==> src/rtl/branch_hazard_ctrl.sv <==
// ---------------------------------------------------------------------------
// branch_hazard_ctrl
//
// Purpose:
//   Stall/flush sequencer for the ID-stage branch resolution path. The block
//   compares the instruction in IF/ID with the producers in ID/EX and EX/MEM.
//   It works out how many bubble cycles are needed before the ID-stage
//   comparator can use forwarded operands. It then holds the front end for
//   exactly that many cycles. A taken branch flushes IF/ID once its operands
//   are valid.
//
// Ports:
//   clk              in   pipeline clock, rising edge
//   reset            in   asynchronous, active-high reset
//   if_id_rs/rt      in   [4:0] source registers of the ID-stage instruction
//   I_type           in   ID instruction is I-type (rt is a destination)
//   branch           in   ID instruction is a conditional branch
//   branch_taken     in   ID-stage comparator result (valid when branch=1)
//   id_ex_rd         in   [4:0] destination of the instruction in EX
//   id_ex_regwrite   in   EX instruction writes the register file
//   id_ex_memread    in   EX instruction is a load
//   ex_mem_rd        in   [4:0] destination of the instruction in MEM
//   ex_mem_regwrite  in   MEM instruction writes the register file
//   ex_mem_memread   in   MEM instruction is a load
//   ext_stall        in   external freeze (memory busy), highest priority
//   pc_write         out  PC load enable
//   if_id_write      out  IF/ID load enable
//   id_ex_bubble     out  zero the ID/EX control fields this cycle
//   if_id_flush      out  clear IF/ID to a NOP on the next edge
//   stall            out  front end held this cycle
//   stall_cycles     out  [15:0] saturating hazard-stall counter (optional)
//   flush_count      out  [15:0] saturating flush counter (optional)
//
// Configuration:
//   HAZARD_PERF_EN   when defined, adds the stall_cycles and flush_count
//                    performance counters. When it is undefined, those ports
//                    and their registers are not present.
// ---------------------------------------------------------------------------
module branch_hazard_ctrl (
    input  logic        clk,
    input  logic        reset,
    input  logic [4:0]  if_id_rs,
    input  logic [4:0]  if_id_rt,
    input  logic        I_type,
    input  logic        branch,
    input  logic        branch_taken,
    input  logic [4:0]  id_ex_rd,
    input  logic        id_ex_regwrite,
    input  logic        id_ex_memread,
    input  logic [4:0]  ex_mem_rd,
    input  logic        ex_mem_regwrite,
    input  logic        ex_mem_memread,
    input  logic        ext_stall,
    output logic        pc_write,
    output logic        if_id_write,
    output logic        id_ex_bubble,
    output logic        if_id_flush,
    output logic        stall
`ifdef HAZARD_PERF_EN
    ,
    output logic [15:0] stall_cycles,
    output logic [15:0] flush_count
`endif
);

    localparam logic [0:0] RUN  = 1'b0;
    localparam logic [0:0] HOLD = 1'b1;

    logic [0:0] r_state;
    logic       r_cnt;

    logic       w_usesRt;
    logic       w_idExMatch;
    logic       w_exMemMatch;
    logic       w_needOne;
    logic       w_needTwo;
    logic       w_hazardStall;
    logic       w_cntNext;

    // Under MIPS-style encoding, a non-branch I-type writes rt and does not
    // read it. Branches read both rs and rt. Register 0 is hard-wired to zero,
    // so it never creates a dependency.
    always_comb begin
        w_usesRt     = branch | ~I_type;
        w_idExMatch  = (id_ex_rd != 5'd0) &&
                       ((id_ex_rd == if_id_rs) || (w_usesRt && (id_ex_rd == if_id_rt)));
        w_exMemMatch = (ex_mem_rd != 5'd0) &&
                       ((ex_mem_rd == if_id_rs) || (w_usesRt && (ex_mem_rd == if_id_rt)));
    end

    // Bubble requirement. The branch comparator sits in ID, so it needs
    // operands a stage earlier than an ALU op does.
    //   An ALU result in EX costs a branch one bubble.
    //   A load in EX costs a branch two bubbles.
    //   A load in MEM costs a branch one bubble.
    //   A load in EX costs an ordinary instruction one bubble (load-use).
    // ex_mem_regwrite is not needed here: a non-load in MEM can already be
    // forwarded to the comparator.
    always_comb begin
        w_needTwo = branch & id_ex_memread & w_idExMatch;
        w_needOne = (~branch & id_ex_memread & w_idExMatch) |
                    (branch & id_ex_regwrite & ~id_ex_memread & w_idExMatch) |
                    (branch & ex_mem_memread & w_exMemMatch);
    end

    // HOLD always stalls and does not look at the inputs again. The second
    // bubble of a branch after a load therefore survives the pipeline
    // advancing underneath it.
    always_comb begin
        w_hazardStall = (r_state == HOLD) | w_needOne | w_needTwo;
    end

    // Remaining-bubble count after the current HOLD cycle. It floors at zero.
    always_comb begin
        w_cntNext = (r_cnt != 1'b0) ? (r_cnt - 1'b1) : 1'b0;
    end

    // Output decode, in priority order: reset, external freeze, hazard stall,
    // normal run. The PC must not redirect while the branch operands are
    // stale, so a taken branch only flushes in the normal-run leg.
    always_comb begin
        pc_write     = 1'b1;
        if_id_write  = 1'b1;
        id_ex_bubble = 1'b0;
        if_id_flush  = 1'b0;
        stall        = 1'b0;
        if (reset) begin
            pc_write     = 1'b0;
            if_id_write  = 1'b0;
            id_ex_bubble = 1'b1;
            stall        = 1'b1;
        end else if (ext_stall) begin
            pc_write     = 1'b0;
            if_id_write  = 1'b0;
            stall        = 1'b1;
        end else if (w_hazardStall) begin
            pc_write     = 1'b0;
            if_id_write  = 1'b0;
            id_ex_bubble = 1'b1;
            stall        = 1'b1;
        end else begin
            if_id_flush  = branch & branch_taken;
        end
    end

    // Sequencer state. An external freeze holds the state and the count, so
    // frozen cycles are not counted as hazard bubbles.
    always_ff @(posedge clk or posedge reset) begin
        if (reset) begin
            r_state <= RUN;
            r_cnt   <= 1'b0;
        end else if (!ext_stall) begin
            case (r_state)
                RUN: begin
                    if (w_needTwo) begin
                        r_state <= HOLD;
                        r_cnt   <= 1'b1;
                    end
                end
                HOLD: begin
                    r_cnt   <= w_cntNext;
                    r_state <= (w_cntNext == 1'b0) ? RUN : HOLD;
                end
                default: begin
                    r_state <= RUN;
                    r_cnt   <= 1'b0;
                end
            endcase
        end
    end

`ifdef HAZARD_PERF_EN
    logic [15:0] r_stallCycles;
    logic [15:0] r_flushCount;

    // Saturating performance counters. Only hazard stalls are counted.
    // Reset and external-freeze cycles are excluded.
    always_ff @(posedge clk or posedge reset) begin
        if (reset) begin
            r_stallCycles <= 16'd0;
            r_flushCount  <= 16'd0;
        end else begin
            if (!ext_stall && w_hazardStall && (r_stallCycles != 16'hFFFF))
                r_stallCycles <= r_stallCycles + 16'd1;
            if (if_id_flush && (r_flushCount != 16'hFFFF))
                r_flushCount <= r_flushCount + 16'd1;
        end
    end

    assign stall_cycles = r_stallCycles;
    assign flush_count  = r_flushCount;
`endif

endmodule

==> config.mk <==
export PLATFORM = asap7
export DESIGN_NAME = branch_hazard_ctrl
export DESIGN_NICKNAME = d
export VERILOG_FILES = /design/src/rtl/branch_hazard_ctrl.sv
export SDC_FILE = /design/constraint.sdc
export NUM_CORES = 1
export LEC_CHECK = 0
export ABC_AREA = 1
export BUFFER_PORTS_ARGS = -buffer_cell BUFx2_ASAP7_75t_R
export CAP_MARGIN = 20
export CORE_MARGIN = 1
export CORE_UTILIZATION = 40
export CORNER = TC
export DETAILED_ROUTE_END_ITERATION = 10
export PLACE_DENSITY = 0.72
export SYNTH_ARGS = -nofsm -noshare
export SYNTH_HDL_FRONTEND = slang
export SYNTH_SLANG_ARGS = --single-unit
export TNS_END_PERCENT = 100
==> constraint.sdc <==
# times in ps, capacitances in fF
create_clock -name clk -period 180 [get_ports clk]
set_input_delay 18 -clock clk [delete_from_list [all_inputs] [get_ports clk]]
set_output_delay 18 -clock clk [all_outputs]
set_load 2 [all_outputs]
==> results.cfg, run 1 <==
[critical_path]
path_class = primary input to output pin
crit_path_top_delay_cell = XNOR2x2
start_kind = primary input
cp_data_arrival_time_ps = 189
r2r_slack_ps = 7
cpPeakStageDelay_ps = 35
reg2reg_depth = 3
r2r-start = r_state
rr_endpoint = r_state
worst_ep_required_time_ps = 162
worstPathCellList = BUFx4f, XNOR2x2, NAND2x1, NOR3x1, OAI21x1, NAND3x2, NOR2x2, INVx4, BUFx6f
crit_fanout = 3
crit_path_end_kind = output pin

[timing]
maxSlewViolCount = 0
timing.hold.ws_ps = 21.86
rsz0062_at_grt = yes
relSlewSlack_pct = 82.83
clock_skew_ps = 0
period_needed_ps = 206.8
hold_viol_final = 0
setup_slack_ps = -26.82
min_period_over_period_pct = 114.9
setup_tns_ps = -119.0
final-setup-viol-count = 5
worst_slew_pin_slew_ps = 54.94
fmax_ghz = 4.835

[layout]
largest_register_ffs = 1
antenna_cells = 0
reg_top3 = r_state (1)
top_register = r_state
fin_cells = 131
fin_nets = 131
nFillCells = 107
drive_gt1_share_pct = 59.60
syn_to_final_growth_pct = 56.61

[detailed_routing]
drt-pass1-iter-count = 1
wl_per_cell_um = 1.252
viasPerCell = 5.000
drc = 0
final_antenna_net_count = 0
dr.first_iter.drc_count = 0
routed-via-count = 655
routed_wirelength_um = 164

[logic_synthesis]
synthTopCellsByArea = XNOR2x2, XNOR2x1, NAND2x1
synthArstFlopShare_pct = 100.0
ys_seq_area_share_pct = 4.586
synth-seq-cells = 1
ys_types = 23
synth-main-ff-cell = DFFASRHQNx1
synth_common_cells = XNOR2x2, NAND2x1, XNOR2x1
synth_area_um2 = 8.267
syn_inst = 65
synth_area_per_cell_um2 = 0.1272
yosysTopAreaCell = XNOR2x2
yosysMostFrequentCell = XNOR2x2
yosysWarningCount = 1
netlist.area_leader.share_pct = 21.34
syn-num-nets = 95

[placed_design]
portBuffers = 33
post-dp-hpwl_um = 148.3
dp_cells = 131
place.gp.congestion = 0.4742

[run_status]
violations = negative setup slack
status = finished, violations left

[power_and_ir_drop]
power_frac_seq_pct = 5.7
sw_frac_of_total_pct = 38.82
peakVddDrop_uv = 1456
p_comb_share_pct = 94.3
p_leak_nw = 10.97
power.internal_mw = 0.04480
p_clk_share_pct = 0
power_density_nw_per_um2 = 5658
switching_power_mw = 0.02843

[clock_network]
worstSkewPairLatency_ps = 0.04
path_clk_slew_ps = 0.1
cts_hold_buffers = 0

[floorplanning]
rows = 16
fp.coreArea_um2 = 19.36
initial_core_util_pct = 42.70
die_w_um = 6.546
dieArea_um2 = 42.85
io_pins = 35
die_y_um = 6.546

[global_routing]
gr-usage-all-layers_pct = 4.676
grt_max_degree = 6
grt_overflow_total = 0
grt_pass1_wl_um = 262
grt_pass1_vias = 716

[worst_hold_path]
hp-class = primary input to async pin

[run]
cap_violations = 0
## how the worst max path moves through the flow
stage	slack (ps)	to	startpoint
after CTS	-30	stall	id_ex_rd[1]
after detailed placement	-39	stall	id_ex_rd[1]
final	-27	stall	if_id_rs[1]
after global routing	-33	stall	if_id_rs[1]
after floorplan	-6	pc_write	if_id_rs[1]
after global placement	-37	stall	id_ex_rd[0]
## area by class of cell
type | count | area, um^2 | area share [%]
tap | 32 | 0.9331 | 7.207
sequential | 1 | 0.3791 | 2.928
multi-input combinational | 56 | 7.465 | 57.66
tie | 1 | 0.04374 | 0.3378
inverter | 6 | 0.3208 | 2.477
timing repair buffer | 35 | 3.805 | 29.39
## cells by family (layout without fill, tap and decap cells)
kind of cell / Yosys count / after routing / share of synthesized area, %
flops: 1 / 1 / 4.586
simple gates: 30 / 30 / 42.50
compound gates: 6 / 6 / 7.760
xor+xnor: 20 / 20 / 40.04
buf+inv: 7 / 41 / 4.586
other cells: 1 / 1 / 0.5291
## critical path: cells and delay by family
family	cells	cell delay (ps)
simple gates	4	69
xor+xnor	1	35
buf+inv	3	39
compound gates	1	26
## routing by layer
layer	global-route usage (%)	wire, um
M4	1.500	14
M7	0	0
M2	9.651	61
M5	2.459	16
M3	9.201	72
M6	0	0
## power groups by stage
stage	combinational, mW	clock [mW]	sequential, mW
5_1_grt	0.0718	0	0.00414
2_1_floorplan	0.0387	0	0.00416
6_report	0.0691	0	0.00414
3_5_place_dp	0.0604	0	0.00414
3_3_place_gp	0.0600	0	0.00414
4_1_cts	0.0659	0	0.00414
## through the flow
step	total power [mW]	util, %	worst slack [ps]	cell area (um^2)
3_5_place_dp	0.06458	60.47	-39.31	11.71
3_3_place_gp	0.06410	60.47	-36.59	11.71
5_1_grt	0.07590	66.87	-33.18	12.95
4_1_cts	0.07006	64.01	-29.92	12.39
6_report	0.07325	66.87	-26.82	12.95
2_1_floorplan	0.04287	-	-6.273	8.281
## layout by cell type, fill, tap and decap left out, drive strengths merged
cell / n
BUF: 35
XNOR2: 18
NAND2: 9
NOR2: 7
INV: 6
NOR3: 4
NAND3: 4
OAI21: 3
XOR2: 2
AND2: 2
OA21: 2
OR2: 2
AND5: 1
AO21: 1
OR3: 1
DFFASRHQN: 1
TIEHI: 1
## what timing repair did
| item | CTS | global route |
|---|---|---|
| setup buffers | 0 | 0 |
| pin swaps | 20 | 16 |
| endpoints found under the setup margin | 5 | 5 |
| gates resized for setup | 28 | 16 |
Power figures use the tool's default switching activity.
==> run 2: changes to the inputs <==
--- a/config.mk
+++ b/config.mk
@@ -5,14 +5,14 @@
 export SDC_FILE = /design/constraint.sdc
 export NUM_CORES = 1
 export LEC_CHECK = 0
-export ABC_AREA = 1
+export ABC_AREA = 0
 export BUFFER_PORTS_ARGS = -buffer_cell BUFx2_ASAP7_75t_R
 export CAP_MARGIN = 20
-export CORE_MARGIN = 1
-export CORE_UTILIZATION = 40
+export CORE_AREA = 1 1 5.1 5.3
 export CORNER = TC
 export DETAILED_ROUTE_END_ITERATION = 10
-export PLACE_DENSITY = 0.72
+export DIE_AREA = 0 0 6.1 6.3
+export PLACE_DENSITY = 0.75
 export SYNTH_ARGS = -nofsm -noshare
 export SYNTH_HDL_FRONTEND = slang
 export SYNTH_SLANG_ARGS = --single-unit
==> run 2 against run 1 <==
Against the previous run: the flow still finishes with violations (negative setup slack); final area down 14%; sequential cell count stayed put; critical path depth down 2; critical endpoint is now if_id_flush; global-route usage is 0.61 points higher; hold slack about the same; setup slack worse by 11 ps; fmax down 5.2%; largest power group unchanged; power fell by 15%; clock skew unchanged; die area down 10%.
==> results.cfg, run 2 <==
[critical_path]
cp_data_arrival_time_ps = 200
crit_path_end_kind = output pin
worst_ep_required_time_ps = 162
r2r-start = r_state
rr_endpoint = r_state
r2r_slack_ps = 31
path_class = primary input to output pin
start_kind = primary input
reg2reg_depth = 3
crit_fanout = 4

[floorplanning]
dieArea_um2 = 38.43
io_pins = 35
fp.coreArea_um2 = 16.40
die_y_um = 6.300
initial_core_util_pct = 38.49
die_w_um = 6.100
rows = 15

[power_and_ir_drop]
p_leak_nw = 9.736
sw_frac_of_total_pct = 30.74
totalPowerFinal_mw = 0.06251
power_density_nw_per_um2 = 5619
power.internal_mw = 0.04329
peakVddDrop_uv = 1495
power_frac_seq_pct = 6.4
switching_power_mw = 0.01921
p_clk_share_pct = 0
p_comb_share_pct = 93.6

[layout]
fin_cells = 114
fin_nets = 116
largest_register_ffs = 1
top_register = r_state
final_util_pct = 67.82
final_common_cell = BUFx2
syn_to_final_growth_pct = 76.22
final_cell_mix = BUFx2, XOR2x2, XNOR2x2, BUFx3, INVx1
antenna_cells = 0
reg_top3 = r_state (1)
drive_gt1_share_pct = 73.81
final_area_um2 = 11.12

[logic_synthesis]
synth-seq-cells = 1
ys_seq_area_share_pct = 6.005
syn-num-nets = 81
synth_area_per_cell_um2 = 0.1238
synthArstFlopShare_pct = 100.0
synth_area_um2 = 6.313
yosysWarningCount = 1
ys_types = 21
synth_common_cells = XNOR2x2, XOR2x2, INVx1
netlist.area_leader.share_pct = 25.40
synth-main-ff-cell = DFFASRHQNx1
synthTopCellsByArea = XNOR2x2, XOR2x2, DFFASRHQNx1
syn_inst = 51
yosysTopAreaCell = XNOR2x2

[detailed_routing]
drt-pass1-iter-count = 1
dr.first_iter.drc_count = 0
viasPerCell = 5.219
wl_per_cell_um = 1.447
routed-via-count = 595
routed_wirelength_um = 165
drc = 0
final_antenna_net_count = 0

[timing]
clock_skew_ps = 0
min_period_over_period_pct = 121.2
worst_slew_pin_slew_ps = 28.18
rsz0062_at_grt = yes
final-setup-viol-count = 6
timing.hold.ws_ps = 21.90
fmax_ghz = 4.584
setup_slack_ps = -38.15
maxSlewViolCount = 0
hold_viol_final = 0
relSlewSlack_pct = 91.19
period_needed_ps = 218.1
setup_tns_ps = -160.0

[run]
cap_violations = 0

[global_routing]
grt_pass1_vias = 649
grt_max_degree = 6
gr-usage-all-layers_pct = 5.286
grt_pass1_wl_um = 270
grt_overflow_total = 0

[clock_network]
cts_hold_buffers = 0
path_clk_slew_ps = 0.1
worstSkewPairLatency_ps = 0.03

[worst_hold_path]
hp-class = primary input to async pin

[placed_design]
dp_cells = 113
post-dp-hpwl_um = 146.9
placed_area_um2 = 9.462
place_ws_ps = -49.86
portBuffers = 33
place.gp.congestion = 0.5389

[run_status]
violations = negative setup slack
status = finished, violations left
## run 2: power by group through the flow
| stage | Sequential, mW | Combinational (mW) | Clock, mW |
|---|---|---|---|
| 2_1_floorplan | 0.00402 | 0.0301 | 0 |
| 3_3_place_gp | 0.00399 | 0.0477 | 0 |
| 3_5_place_dp | 0.00399 | 0.0483 | 0 |
| 4_1_cts | 0.00399 | 0.0570 | 0 |
| 5_1_grt | 0.00399 | 0.0606 | 0 |
| 6_report | 0.00399 | 0.0585 | 0 |
## run 2: worst max-delay path: stages
cell and delay (ps):
BUFx12f 13, XOR2x2 25, OR5x1 46, OA21x2 21, OA211x2 37, AND3x2 23, BUFx6f 16
## run 2: per-layer routing
metal  track usage (%)  wire, um  up-vias
M1                   -         -      241
M2               9.694        51      306
M3               11.15        77       42
M4               4.014        29        6
M5              0.8705         6        0
M6                   0         0        0
M7                   0         0        -
## run 2: final cells by class
cell class	instances	area [um^2]
Timing Repair Buffer	35	3.805
Fill cell	103	5.278
Inverter	6	0.2624
Tie cell	1	0.04374
Sequential cell	1	0.3791
Multi-Input combinational cell	41	5.759
Tap cell	30	0.8748
## run 2: what timing repair did
action / CTS / global route
setup buffers: 1 / 0
setup endpoints to repair: 6 / 6
pin swaps: 16 / 12
resized for setup: 38 / 6
## run 2: worst max-delay path by stage
stage | startpoint | end | slack [ps] | cells after the start
after floorplan | if_id_rs[1] | if_id_flush | -20 | 6
after global routing | id_ex_rd[2] | if_id_flush | -42 | 7
final | id_ex_rd[2] | if_id_flush | -38 | 7
after global placement | id_ex_rd[1] | if_id_flush | -48 | 7
after detailed placement | id_ex_rd[1] | if_id_flush | -50 | 7
after CTS | id_ex_rd[2] | if_id_flush | -38 | 7
## run 2: logic make-up after synthesis
family	share of synthesized area (%)
xor+xnor	50.81
flops	6.005
buf+inv	7.621
other cells	0.6928
simple gates	21.02
compound gates	13.86
==> run 3: changes to the inputs <==
--- a/config.mk
+++ b/config.mk
@@ -13,6 +13,7 @@
 export DETAILED_ROUTE_END_ITERATION = 10
 export DIE_AREA = 0 0 6.1 6.3
 export PLACE_DENSITY = 0.75
+export REMOVE_ABC_BUFFERS = 1
 export SYNTH_ARGS = -nofsm -noshare
 export SYNTH_HDL_FRONTEND = slang
 export SYNTH_SLANG_ARGS = --single-unit
==> run 3 against run 2 <==
Against the previous run: the run still ends with negative setup slack unresolved; sequential cell count is the same; global-route usage shrank 0.060 points; critical path depth is the same; final cell count grew 0.88%; power shrank 3.3%; critical path type unchanged; critical endpoint unchanged; via count shrank 1.8%; core utilization shrank 2.2 points; clock skew is the same.
==> results.cfg, run 3 (synthesized netlist as in run 2, its figures left out) <==
[run_status]
status = finished, violations left
violations = negative setup slack

[global_routing]
grt_max_degree = 6
grt_pass1_wl_um = 273
gr-usage-all-layers_pct = 5.227
grt_overflow_total = 0
grt_pass1_vias = 646

[timing]
min_period_over_period_pct = 121.1
clock_skew_ps = 0
setup_slack_ps = -38.06
timing.hold.ws_ps = 22.37
hold_viol_final = 0
fmax_ghz = 4.586
maxSlewViolCount = 0
worst_slew_pin_slew_ps = 27.29
final-setup-viol-count = 6
period_needed_ps = 218.1
rsz0062_at_grt = yes
relSlewSlack_pct = 91.47

[worst_hold_path]
hp-class = primary input to async pin

[critical_path]
crit_path_top_delay_cell = OR4x1
cpPeakStageDelay_ps = 36
crit_fanout = 4
worstPathCellList = BUFx4f, XOR2x2, OR4x1, OA21x2, OA211x2, AND3x2, BUFx3
critPathBufInv = 2
reg2reg_depth = 3
start_kind = primary input
r2r_slack_ps = 32
cp_data_arrival_time_ps = 200
worst_ep_required_time_ps = 162
r2r-start = r_state
critPathTopFamily = compound AO/OA/AOI/OAI gates
crit_path_end_kind = output pin
path_class = primary input to output pin
rr_endpoint = r_state

[layout]
top_register = r_state
syn_to_final_growth_pct = 70.44
reg_top3 = r_state (1)
final_cell_mix = BUFx2, BUFx3, XOR2x2, XNOR2x2, INVx1
fin_nets = 117
multi_input_area_um2 = 5.584
antenna_cells = 0
fin_cells = 115
final_common_cell = BUFx2
largest_register_ffs = 1
nFillCells = 98
final_util_pct = 65.60
seq_area_um2 = 0.3791
drive_gt1_share_pct = 72.94

[power_and_ir_drop]
power_frac_seq_pct = 6.6
power.internal_mw = 0.04198
p_comb_share_pct = 93.4
p_leak_nw = 9.212
power_density_nw_per_um2 = 5619
peakVddDrop_uv = 1342
sw_frac_of_total_pct = 30.54
switching_power_mw = 0.01847
p_clk_share_pct = 0

[clock_network]
worstSkewPairLatency_ps = 0.03
path_clk_slew_ps = 0.1
cts_hold_buffers = 0
post-cts-setup-buffer-count = 0

[detailed_routing]
routed-via-count = 584
dr.first_iter.drc_count = 0
drt-pass1-iter-count = 1
final_antenna_net_count = 0
drc = 0
viasPerCell = 5.078
highest_layer = M5
routed_wirelength_um = 164
wl_per_cell_um = 1.426
wl_m4_um = 33
wl_m3_um = 71
m2_length_um = 54

[floorplanning]
rows = 15
io_pins = 35
die_y_um = 6.300
die_w_um = 6.100
initial_core_util_pct = 38.49
dieArea_um2 = 38.43
fp.coreArea_um2 = 16.40

[run]
cap_violations = 0

[placed_design]
place.gp.congestion = 0.5237
portBuffers = 33
post-dp-hpwl_um = 145.6
place_ws_ps = -47.44
dp_cells = 115
==> run 3: changes by cell type in the layout (fill, tap and decap cells not counted) <==
cell,delta
AND5x1,+1
BUFx3,+1
BUFx4f,-2
BUFx2,+3
AND5x2,-1
BUFx12f,-1
==> run 3: worst max path at each step <==
stage	from	endpoint	cells after the start
after CTS	id_ex_rd[2]	if_id_flush	7
after floorplan	if_id_rs[1]	if_id_flush	5
final	id_ex_rd[4]	if_id_flush	7
after detailed placement	id_ex_rd[1]	if_id_flush	7
after global routing	id_ex_rd[2]	if_id_flush	7
after global placement	id_ex_rd[1]	if_id_flush	7
==> run 3: timing repair <==
| item | 4_1_cts | 5_1_grt |
|---|---|---|
| gates resized for setup | 36 | 0 |
| pin swaps | 16 | 1 |
| endpoints found under the setup margin | 6 | 6 |
==> run 3: layer usage <==
layer | up-vias | global-route usage, %
M1 | 243 | -
M6 | 0 | 0
M2 | 298 | 9.674
M4 | 5 | 4.472
M7 | - | 0
M3 | 38 | 10.41
M5 | 0 | 1.088
==> run 3: power groups by stage <==
stage / Combinational, mW / Clock (mW) / Sequential, mW
finish: 0.0565 / 0 / 0.00398
global route: 0.0585 / 0 / 0.00399
CTS: 0.0564 / 0 / 0.00398
detailed placement: 0.0490 / 0 / 0.00398
global placement: 0.0488 / 0 / 0.00399
floorplan: 0.0283 / 0 / 0.00402
==> run 3: cell type report <==
| type | instances | share of cell area [%] |
|---|---|---|
| inverter | 6 | 2.439 |
| sequential | 1 | 3.523 |
| tie | 1 | 0.4065 |
| multi-input combinational | 41 | 51.90 |
| timing repair buffer | 36 | 33.60 |
| tap | 30 | 8.130 |
==> run 3: through the flow <==
step / power [mW] / TNS (ps) / cell area (um^2)
3_5_place_dp: 0.05300 / -202.7 / 9.637
6_report: 0.06046 / -157.5 / 10.76
3_3_place_gp: 0.05275 / -199.7 / 9.637
5_1_grt: 0.06248 / -189.0 / 10.76
2_1_floorplan: 0.03229 / -25.11 / 6.094
4_1_cts: 0.06037 / -155.0 / 10.76
